<file path="src/rtl/jtaglet_pkg.sv">
// jtaglet_pkg: shared types and constants for the jtaglet JTAG TAP.
//   tap_state_e  - the sixteen TAP controller states
//   tap_ctrl_t   - decoded capture/shift/update strobes for the DR and IR paths
//   dr_sel_e     - which data register the current instruction selects
//   INSTR_*      - instruction codes; the top widens them to IR_LEN bits
//   tap_next()   - TAP state transition function
//   tap_decode() - strobe decode of a TAP state
package jtaglet_pkg;

  localparam int unsigned USERDATA_W = 32;
  localparam int unsigned USEROP_W   = 8;
  localparam int unsigned IDCODE_W   = 32;

  localparam int unsigned INSTR_IDCODE   = 1;
  localparam int unsigned INSTR_USERDATA = 2;
  localparam int unsigned INSTR_USEROP   = 3;

  typedef enum logic [3:0] {
    ST_TLR,
    ST_RTI,
    ST_SEL_DR,
    ST_CAP_DR,
    ST_SHIFT_DR,
    ST_EXIT1_DR,
    ST_PAUSE_DR,
    ST_EXIT2_DR,
    ST_UPD_DR,
    ST_SEL_IR,
    ST_CAP_IR,
    ST_SHIFT_IR,
    ST_EXIT1_IR,
    ST_PAUSE_IR,
    ST_EXIT2_IR,
    ST_UPD_IR
  } tap_state_e;

  typedef enum logic [1:0] {
    DR_BYPASS,
    DR_IDCODE,
    DR_USERDATA,
    DR_USEROP
  } dr_sel_e;

  typedef struct packed {
    logic capture_dr;
    logic shift_dr;
    logic update_dr;
    logic capture_ir;
    logic shift_ir;
    logic update_ir;
  } tap_ctrl_t;

  function automatic tap_state_e tap_next(input tap_state_e s, input logic tms);
    case (s)
      ST_TLR:      return tms ? ST_TLR      : ST_RTI;
      ST_RTI:      return tms ? ST_SEL_DR   : ST_RTI;
      ST_SEL_DR:   return tms ? ST_SEL_IR   : ST_CAP_DR;
      ST_CAP_DR:   return tms ? ST_EXIT1_DR : ST_SHIFT_DR;
      ST_SHIFT_DR: return tms ? ST_EXIT1_DR : ST_SHIFT_DR;
      ST_EXIT1_DR: return tms ? ST_UPD_DR   : ST_PAUSE_DR;
      ST_PAUSE_DR: return tms ? ST_EXIT2_DR : ST_PAUSE_DR;
      ST_EXIT2_DR: return tms ? ST_UPD_DR   : ST_SHIFT_DR;
      ST_UPD_DR:   return tms ? ST_SEL_DR   : ST_RTI;
      ST_SEL_IR:   return tms ? ST_TLR      : ST_CAP_IR;
      ST_CAP_IR:   return tms ? ST_EXIT1_IR : ST_SHIFT_IR;
      ST_SHIFT_IR: return tms ? ST_EXIT1_IR : ST_SHIFT_IR;
      ST_EXIT1_IR: return tms ? ST_UPD_IR   : ST_PAUSE_IR;
      ST_PAUSE_IR: return tms ? ST_EXIT2_IR : ST_PAUSE_IR;
      ST_EXIT2_IR: return tms ? ST_UPD_IR   : ST_SHIFT_IR;
      ST_UPD_IR:   return tms ? ST_SEL_DR   : ST_RTI;
      default:     return ST_TLR;
    endcase
  endfunction

  function automatic tap_ctrl_t tap_decode(input tap_state_e s);
    tap_ctrl_t c;
    c            = '0;
    c.capture_dr = (s == ST_CAP_DR);
    c.shift_dr   = (s == ST_SHIFT_DR);
    c.update_dr  = (s == ST_UPD_DR);
    c.capture_ir = (s == ST_CAP_IR);
    c.shift_ir   = (s == ST_SHIFT_IR);
    c.update_ir  = (s == ST_UPD_IR);
    return c;
  endfunction

endpackage

</file>
<file path="src/rtl/jtag_tap_fsm.sv">
// jtag_tap_fsm: 16-state TAP controller.
//   tck   in  JTAG clock
//   trst  in  asynchronous active-low reset, forces Test-Logic-Reset
//   tms   in  mode select, sampled on rising tck
//   state out current TAP state
//   ctrl  out strobes for the current state; an action flagged here is
//             performed by the datapath on the rising tck that leaves the state
module jtag_tap_fsm
  import jtaglet_pkg::*;
(
  input  logic       tck,
  input  logic       trst,
  input  logic       tms,
  output tap_state_e state,
  output tap_ctrl_t  ctrl
);

  tap_state_e state_q, state_d;
  tap_ctrl_t  ctrl_q, ctrl_d;

  // NOTE: every signal driven in an always_comb gets a value on every path
  // (here unconditionally) so no latch can be inferred.
  always_comb begin
    state_d = tap_next(state_q, tms);
    // Strobes are decoded from the next state so they come out of a flop
    // yet still line up with state_q.
    ctrl_d  = tap_decode(state_d);
  end

  // NOTE: state is updated with non-blocking assignments so every flop in the
  // design samples the pre-edge values regardless of block evaluation order.
  always_ff @(posedge tck or negedge trst) begin
    if (!trst) begin
      state_q <= ST_TLR;
      ctrl_q  <= '0;
    end else begin
      state_q <= state_d;
      ctrl_q  <= ctrl_d;
    end
  end

  assign state = state_q;
  assign ctrl  = ctrl_q;

endmodule

</file>
<file path="src/rtl/jtaglet_tap.sv">
// jtaglet_tap: JTAG TAP with BYPASS, IDCODE, USERDATA and USEROP registers.
//   tck           in   JTAG clock, the only clock
//   trst          in   asynchronous active-low reset
//   tms, tdi      in   sampled on rising tck
//   tdo           out  registered on falling tck; 0 outside Shift-IR/Shift-DR
//   userData_in   in   word captured into USERDATA at Capture-DR
//   userData_out  out  last USERDATA word written at Update-DR
//   userOp        out  last USEROP byte written at Update-DR
//   userOp_ready  out  one-tck pulse after userOp is written
// IR_LEN must be in 2..8.
module jtaglet_tap
  import jtaglet_pkg::*;
#(
  parameter int unsigned  IR_LEN     = 4,
  parameter logic [3:0]   ID_PARTVER = 4'h0,
  parameter logic [15:0]  ID_PARTNUM = 16'h0000,
  parameter logic [10:0]  ID_MANF    = 11'h000
) (
  input  logic                  tck,
  input  logic                  trst,
  input  logic                  tms,
  input  logic                  tdi,
  output logic                  tdo,
  input  logic [USERDATA_W-1:0] userData_in,
  output logic [USERDATA_W-1:0] userData_out,
  output logic [USEROP_W-1:0]   userOp,
  output logic                  userOp_ready
);

  localparam logic [IR_LEN-1:0]   IR_IDCODE   = IR_LEN'(INSTR_IDCODE);
  localparam logic [IR_LEN-1:0]   IR_USERDATA = IR_LEN'(INSTR_USERDATA);
  localparam logic [IR_LEN-1:0]   IR_USEROP   = IR_LEN'(INSTR_USEROP);
  localparam logic [IR_LEN-1:0]   IR_BYPASS   = {IR_LEN{1'b1}};
  localparam logic [IR_LEN-1:0]   IR_CAPTURE  = IR_LEN'(1);
  localparam logic [IDCODE_W-1:0] IDCODE_VAL  = {ID_PARTVER, ID_PARTNUM, ID_MANF, 1'b1};

  tap_state_e state;
  tap_ctrl_t  ctrl;

  jtag_tap_fsm u_fsm (
    .tck   (tck),
    .trst  (trst),
    .tms   (tms),
    .state (state),
    .ctrl  (ctrl)
  );

  logic [IR_LEN-1:0]     ir_q, ir_d;
  logic [IR_LEN-1:0]     ir_sr_q, ir_sr_d;
  // One shift register serves every DR; each instruction sets where tdi enters.
  logic [USERDATA_W-1:0] dr_sr_q, dr_sr_d;
  logic [USERDATA_W-1:0] user_data_q, user_data_d;
  logic [USEROP_W-1:0]   user_op_q, user_op_d;
  logic                  user_op_ready_q, user_op_ready_d;
  logic                  tdo_q, tdo_d;
  dr_sel_e               dr_sel;

  // All-ones is checked first so that with IR_LEN=2 code 3 still means BYPASS.
  always_comb begin
    if (ir_q == IR_BYPASS)        dr_sel = DR_BYPASS;
    else if (ir_q == IR_IDCODE)   dr_sel = DR_IDCODE;
    else if (ir_q == IR_USERDATA) dr_sel = DR_USERDATA;
    else if (ir_q == IR_USEROP)   dr_sel = DR_USEROP;
    else                          dr_sel = DR_BYPASS;
  end

  always_comb begin
    ir_d    = ir_q;
    ir_sr_d = ir_sr_q;
    if (state == ST_TLR)    ir_d    = IR_IDCODE;
    else if (ctrl.update_ir) ir_d   = ir_sr_q;
    if (ctrl.capture_ir)    ir_sr_d = IR_CAPTURE;
    else if (ctrl.shift_ir) ir_sr_d = {tdi, ir_sr_q[IR_LEN-1:1]};
  end

  always_comb begin
    dr_sr_d = dr_sr_q;
    if (ctrl.capture_dr) begin
      case (dr_sel)
        DR_IDCODE:   dr_sr_d = IDCODE_VAL;
        DR_USERDATA: dr_sr_d = userData_in;
        default:     dr_sr_d = '0;
      endcase
    end else if (ctrl.shift_dr) begin
      case (dr_sel)
        DR_BYPASS: dr_sr_d = {{(USERDATA_W-1){1'b0}}, tdi};
        DR_USEROP: dr_sr_d = {{(USERDATA_W-USEROP_W){1'b0}}, tdi, dr_sr_q[USEROP_W-1:1]};
        default:   dr_sr_d = {tdi, dr_sr_q[USERDATA_W-1:1]};
      endcase
    end
  end

  always_comb begin
    user_data_d     = user_data_q;
    user_op_d       = user_op_q;
    user_op_ready_d = 1'b0;
    if (ctrl.update_dr && dr_sel == DR_USERDATA) user_data_d = dr_sr_q;
    if (ctrl.update_dr && dr_sel == DR_USEROP) begin
      user_op_d       = dr_sr_q[USEROP_W-1:0];
      user_op_ready_d = 1'b1;
    end
  end

  always_comb begin
    tdo_d = 1'b0;
    if (ctrl.shift_ir)      tdo_d = ir_sr_q[0];
    else if (ctrl.shift_dr) tdo_d = dr_sr_q[0];
  end

  always_ff @(posedge tck or negedge trst) begin
    if (!trst) begin
      ir_q            <= IR_IDCODE;
      ir_sr_q         <= '0;
      dr_sr_q         <= '0;
      user_data_q     <= '0;
      user_op_q       <= '0;
      user_op_ready_q <= 1'b0;
    end else begin
      ir_q            <= ir_d;
      ir_sr_q         <= ir_sr_d;
      dr_sr_q         <= dr_sr_d;
      user_data_q     <= user_data_d;
      user_op_q       <= user_op_d;
      user_op_ready_q <= user_op_ready_d;
    end
  end

  // tdo changes on the falling edge so the next device in the chain has half
  // a period of setup before it samples on rising tck.
  always_ff @(negedge tck or negedge trst) begin
    if (!trst) tdo_q <= 1'b0;
    else       tdo_q <= tdo_d;
  end

  assign tdo          = tdo_q;
  assign userData_out = user_data_q;
  assign userOp       = user_op_q;
  assign userOp_ready = user_op_ready_q;

endmodule

</file>
<file path="config.mk">
export PLATFORM = ihp-sg13g2
export DESIGN_NAME = jtaglet_tap
export DESIGN_NICKNAME = d
export VERILOG_FILES = /design/src/rtl/jtaglet_pkg.sv /design/src/rtl/jtag_tap_fsm.sv /design/src/rtl/jtaglet_tap.sv
export SDC_FILE = /design/constraint.sdc
export NUM_CORES = 1
export LEC_CHECK = 0
export CAP_MARGIN = 30
export CORE_AREA = 22 22 194 197
export DETAILED_ROUTE_END_ITERATION = 10
export DIE_AREA = 0 0 216 219
export DONT_BUFFER_PORTS = 1
export PLACE_DENSITY = 0.44
export SYNTH_ARGS = -nofsm -noshare
export SYNTH_HDL_FRONTEND = slang
export SYNTH_SLANG_ARGS = --single-unit
export TNS_END_PERCENT = 30
</file>
<file path="constraint.sdc">
create_clock -name tck -period 1.2 [get_ports tck]
set_input_delay 0.24 -clock tck [delete_from_list [all_inputs] [get_ports tck]]
set_output_delay 0.24 -clock tck [all_outputs]
set_load 0.02 [all_outputs]
</file>
==> flow_summary.ini, run 1 <==
[run_status]
status = complete, but fails checks
violations = max-fanout violations, negative setup slack

[setup_path]
cp.depth = 0
worstPathMaxFanout = 1
worstSetupStartpointType = flop
cp-end-kind = output pin
arrival_ns = 1.13
worstSetupPathType = reg -> out
timing.critical_path.required_ns = 0.96
ff2ff_path_depth = 7

[power_and_ir_drop]
power.density_nw_per_um2 = 1270
leakage_nw = 1390
peakVddDrop_v = 0.0153
power_mw = 10.9

[layout]
area_growth_syn_to_layout_pct = 17.8
stdcell_count = 403
final_cell_area_um2 = 8580
layout.core_utilization = 0.287
final_layout_size_suffix_gt1_frac = 0.124
nets = 437
diodes = 0
fill_cells = 1940

[timing]
grt_setup_unrepaired = true
fin_skew_ns = 0.0281
final-setup-viol-count = 1
holdWs_ns = 0.0424
hold_violations = 0
finalMaxSlewViolations = 0
fin_ws_ns = -0.170
slew_headroom = 0.867
drv_fanout = 1
timing.setup.tns_ns = -0.170
tightest_slew_ns = 0.335

[floorplan]
well_tap_count = 0
die_w_um = 216
fp-row-count = 46
core-area_um2 = 29900
ioPinCount = 78
die_area_um2 = 47300
start_util = 0.244
die_h_um = 219

[clocking]
clk_path_buf_depth = 2
tritoncts = built
cts_made_buffers = 17
clk_latency_ns = 0.31
clk_pin_slew_worst_paths_ns = 0.03
clock-sinks = 92
cts_root_buf = buf_8
htree_num_levels = 4

[place]
place_area_um2 = 7430
dp_hpwl_um = 10400
pre_cts_ws_ns = 0.0586
portBuffers = 0
placedCellCount = 365
place_congestion = 0.510

[routing]
wl_um = 14500
drt_iter0_drc = 80
dr.pass1.iters = 4
ant_nets = 0
vias_per_cell = 6.59
wire_per_inst_um = 35.9
route.detailed.drc = 0
via_count = 2654

[logic_synthesis]
synth_warnings = 1
syn_nets = 382
syn-cell-area_um2 = 7290
ys_top_cells_by_area = dfrbpq_1 (62%), mux2_1 (11%), a22oi_1 (4.9%)
ys_seq_area_frac = 0.618
synth_area_per_cell_um2 = 21.1
yosysUniqueCellTypes = 25
ys_ff_latch = 92
netlist.area_leader.share = 0.618
syn_inst = 346
yosys.area.top_type = dfrbpq_1

[global_routing]
grt_usage = 0.0427
grt_max_degree = 93
overflow = 0
grt_pass1_vias = 2843
grt_pass1_wl_um = 21700
antenna_found_initial = 0

[hold_path]
holdCritPathClass = in -> async

[run]
cap_violations = 0
-- layout by cell type, fill, tap and decap left out --
| cell | instances |
|---|---|
| nor3_2 | 1 |
| nand3_1 | 3 |
| xor2_1 | 2 |
| and3_1 | 1 |
| a21oi_1 | 10 |
| nor2b_1 | 6 |
| nand2_1 | 45 |
| inv_1 | 13 |
| a22oi_1 | 33 |
| buf_8 | 13 |
| nor3_1 | 2 |
| nor2_1 | 9 |
| buf_1 | 31 |
| or2_1 | 1 |
| buf_4 | 1 |
| buf_2 | 10 |
| o21ai_1 | 38 |
| mux2_1 | 45 |
| dlygate4sd3_1 | 4 |
| buf_16 | 19 |
| nor4_2 | 1 |
| dfrbpq_2 | 2 |
| and2_1 | 2 |
| dfrbpq_1 | 90 |
| and4_2 | 1 |
| a221oi_1 | 3 |
| nand2b_1 | 10 |
| nand2_2 | 1 |
| nor4_1 | 5 |
| nor2b_2 | 1 |
-- logic make-up (layout without fill, tap and decap cells) --
kind of cell    after synthesis  count (layout)  share of synthesized area
flops                        92              92                      0.618
simple gates                 89              89                      0.103
compound gates               84              84                      0.115
mux                          45              45                      0.112
buf+inv                      34              91                     0.0481
xor+xnor                      2               2                    0.00398
-- Yosys cell counts --
cell type  count
dfrbpq_1      92
or2_1          1
nor3_2         1
nor2b_1        7
a21oi_1       10
nand2_1       46
mux2_1        45
and4_2         1
buf_2          4
a221oi_1       3
nor4_2         1
a22oi_1       33
nor4_1         5
buf_1         13
xor2_1         2
nor3_1         2
and2_1         2
and3_1         1
nand3_1        3
nand2b_1      10
buf_8          6
inv_1          9
buf_4          2
nor2_1         9
o21ai_1       38
-- worst register-to-register path, stage by stage (launching register included) --
cell      delay (ns)
dfrbpq_2        0.19
nor2b_2         0.13
nand2_2         0.07
nor3_2          0.18
buf_8           0.14
buf_8           0.07
buf_8           0.07
mux2_1          0.15
-- power breakdown --
group          total (mW)  switching, mW  internal (mW)
combinational        2.18           1.02           1.16
clock                2.97          0.959           2.01
sequential           5.71          0.489           5.22
total                10.9           2.47           8.39
-- state kept, by name, indices dropped and copies added (netlist names) --
| name | flops |
|---|---|
| ir_sr_q | 4 |
| u_fsm.state | 4 |
| dr_sr_q | 32 |
| userData_out | 32 |
| u_fsm.ctrl | 6 |
| ir_q | 4 |
| userOp_ready | 1 |
| tdo | 1 |
| userOp | 8 |
-- routing by layer --
layer,wire [um],track usage,vias up
Metal1,-,-,1410
Metal2,7510,0.104,1228
Metal3,6800,0.0705,16
Metal4,149,0,0
Metal5,0,0,-
-- path summary, 6_finish.rpt --
check / from / to / slack, ns
hold reg to reg: u_fsm.ctrl[2] / ir_sr_q[1] / 0.29
setup reg to reg: ir_q[1] / userData_out[7] / 0.07
max in group asynchronous: trst / tdo / 0.52
min in group tck: tms / u_fsm.ctrl[4] / 0.07
hold / removal: trst / u_fsm.ctrl[0] / 0.04
setup / recovery: tdo / tdo / -0.17
-- cell type report --
type	instances	area, um2	area share
Inverter	8	43.5	0.00507
Timing Repair Buffer	61	815	0.0949
Sequential cell	92	4510	0.525
Clock inverter	5	27.2	0.00317
Clock buffer	17	749	0.0873
Multi-Input combinational cell	220	2440	0.284
-- what timing repair did --
action | 4_1_cts | 5_1_grt
hold endpoints to repair | 1 | 9
gates resized for setup | 1 | 28
hold buffers | 1 | 3
endpoints found under the setup margin | 1 | 57
setup buffers | 0 | 13
pin swaps | 0 | 10
No activity file was read; power rests on OpenSTA's default activity.
==> run 2, diff against run 1 <==
--- a/config.mk
+++ b/config.mk
@@ -6,12 +6,13 @@
 export NUM_CORES = 1
 export LEC_CHECK = 0
 export CAP_MARGIN = 30
-export CORE_AREA = 22 22 194 197
+export CORE_AREA = 22 22 145 148
 export DETAILED_ROUTE_END_ITERATION = 10
-export DIE_AREA = 0 0 216 219
+export DIE_AREA = 0 0 167 170
 export DONT_BUFFER_PORTS = 1
-export PLACE_DENSITY = 0.44
+export PLACE_DENSITY = 0.72
 export SYNTH_ARGS = -nofsm -noshare
 export SYNTH_HDL_FRONTEND = slang
+export SYNTH_HIERARCHICAL = 1
 export SYNTH_SLANG_ARGS = --single-unit
 export TNS_END_PERCENT = 30
==> run 2 against run 1 <==
Net effect:
- the run still ends with max-fanout violations, negative setup slack unresolved
- sequential cell count did not move
- sequential share of layout area is 5.0 points higher
- final cell count is 6.0% lower
- non-clock buffer count decreased by 24
- core utilization grew 22 points
- area after synthesis increased by 0.85%
- combinational power fell by 25%
- global-route usage increased by 1.8 points
- hold slack worse by 0.035 ns
- critical endpoint unchanged
==> flow_summary.ini, run 2 <==
[layout]
fill_cells = 835
seqCellArea_um2 = 4510
final_common_cell = dfrbpq_1
area_growth_syn_to_layout_pct = 6.66
multiInputGateArea_um2 = 2410
final_layout_size_suffix_gt1_frac = 0.119
nets = 412
layout_common_cells = dfrbpq_1 (91), nand2_1 (41), mux2_1 (41)
diodes = 0

[floorplan]
ioPinCount = 78
well_tap_count = 0
fp-row-count = 33
die_w_um = 167
start_util = 0.480
core-area_um2 = 15300
die_h_um = 170
die_area_um2 = 28400

[logic_synthesis]
yosysUniqueCellTypes = 31
ys_top_cells_by_area = dfrbpq_1 (61%), mux2_1 (10%), a22oi_1 (4.9%)
syn_inst = 344
ys_ff_latch = 92
syn-cell-area_um2 = 7350
netlist.area_leader.share = 0.613
synth_most_common_cell = dfrbpq_1
ys_seq_area_frac = 0.613
yosys.area.top_type = dfrbpq_1
synth_warnings = 4
synth_area_per_cell_um2 = 21.4
synth_common_cells = dfrbpq_1 (92), mux2_1 (41), nand2_1 (41)
syn_nets = 380
ys.flop_type = dfrbpq_1

[global_routing]
grt_max_degree = 93
grt_pass1_wl_um = 19100
grt_usage = 0.0610
antenna_found_initial = 0
overflow = 0
grt_pass1_vias = 2757

[setup_path]
timing.critical_path.required_ns = 0.96
arrival_ns = 1.13
r2r_slack_ns = 0.07
worstSetupPathType = reg -> out
worstSetupStartpointType = flop
cp-end-kind = output pin
worstPathMaxFanout = 1

[power_and_ir_drop]
leakage_nw = 514
power.density_nw_per_um2 = 1170
peakVddDrop_v = 0.0309
power_mw = 9.16

[timing]
final-setup-viol-count = 1
hold_violations = 0
finalMaxSlewViolations = 0
grt_setup_unrepaired = true
timing.setup.tns_ns = -0.172
fin_ws_ns = -0.172
fin_skew_ns = 0.0110
drv_fanout = 1
slew_headroom = 0.858
tightest_slew_ns = 0.357

[routing]
ant_nets = 0
wire_per_inst_um = 32.8
dr.pass1.iters = 4
wl_um = 12400
drt_iter0_drc = 220
via_count = 2646
vias_per_cell = 6.98
route.detailed.drc = 0

[place]
pre_cts_ws_ns = 0.0466
place_congestion = 0.534
dp_hpwl_um = 9120
portBuffers = 0

[run_status]
status = complete, but fails checks
violations = max-fanout violations, negative setup slack

[clocking]
cts_setup_buffers = 0
clock-sinks = 92
clk_path_buf_depth = 2
cts_root_buf = buf_4
tritoncts = built
cts_made_buffers = 17
htree_num_levels = 4
clk_latency_ns = 0.34
clk_pin_slew_worst_paths_ns = 0.04

[run]
cap_violations = 0

[hold_path]
holdCritPathClass = in -> async
[run 2: cell types whose count changed in the layout (fill, tap and decap cells not counted), moves of 3 or more]
cell | previous run | this run
buf_1 | 31 | 17
buf_16 | 19 | 0
buf_4 | 1 | 6
buf_8 | 13 | 22
mux2_1 | 45 | 41
nand2_1 | 45 | 41
nor2b_1 | 6 | 3
nor3_1 | 2 | 10
nor4_1 | 5 | 1
[run 2: power by group]
| part | internal (mW) | switching (mW) |
|---|---|---|
| logic | 0.745 | 0.887 |
| registers | 5.25 | 0.515 |
| clock network | 1.03 | 0.736 |
[run 2: cell type report]
| type | instances | area share |
|---|---|---|
| flip-flops and latches | 92 | 0.575 |
| clock buffers | 18 | 0.0509 |
| multi-input cells | 217 | 0.307 |
| clock inverters | 5 | 0.00347 |
| repair buffers | 37 | 0.0555 |
| inverters | 10 | 0.00787 |
[run 2: what timing repair did]
action                     in CTS  in global routing
gates resized for setup         1                  4
setup endpoints to repair       1                 18
hold buffers                    2                  0
hold endpoints to repair        2                  0
[run 2: per-stage QoR]
step | hold WS (ns) | utilization | cell area (um2) | instances
finish | 0.00688 | 0.511 | 7840 | 379
global route | 0.00991 | 0.511 | 7840 | 379
CTS | 0.0135 | 0.511 | 7830 | 379
detailed placement | 0.271 | 0.481 | 7370 | 355
global placement | 0.268 | 0.481 | 7370 | 355
floorplan | 0.249 | - | 7350 | 344
[run 2: metal layers]
layer / routed length, um / global-route usage
Metal2: 7080 / 0.165
Metal3: 5160 / 0.0888
Metal4: 205 / 0
Metal5: 0 / 0
[run 2: worst paths after layout]
path | from | end | depth (start not counted)
min in group tck | tms | u_fsm/ctrl[0] | 2
min reg2reg | u_fsm/ctrl[2] | ir_sr_q[1] | 1
min | trst | userData_out[23] | 0
max | tdo | tdo | 0
max reg2reg | ir_q[1] | userData_out[18] | 5
max in group asynchronous | trst | tdo | 0
[run 2: logic make-up (layout without fill, tap and decap cells)]
| group | after synthesis | count (layout) | synth area share |
|---|---|---|---|
| xor gates and xnor gates | 1 | 1 | 0.00198 |
| AOI/OAI and AO/OA | 85 | 85 | 0.115 |
| buffers and inverters | 35 | 70 | 0.0593 |
| DFF | 92 | 92 | 0.613 |
| muxes | 41 | 41 | 0.101 |
| and+or+nand+nor | 90 | 90 | 0.109 |
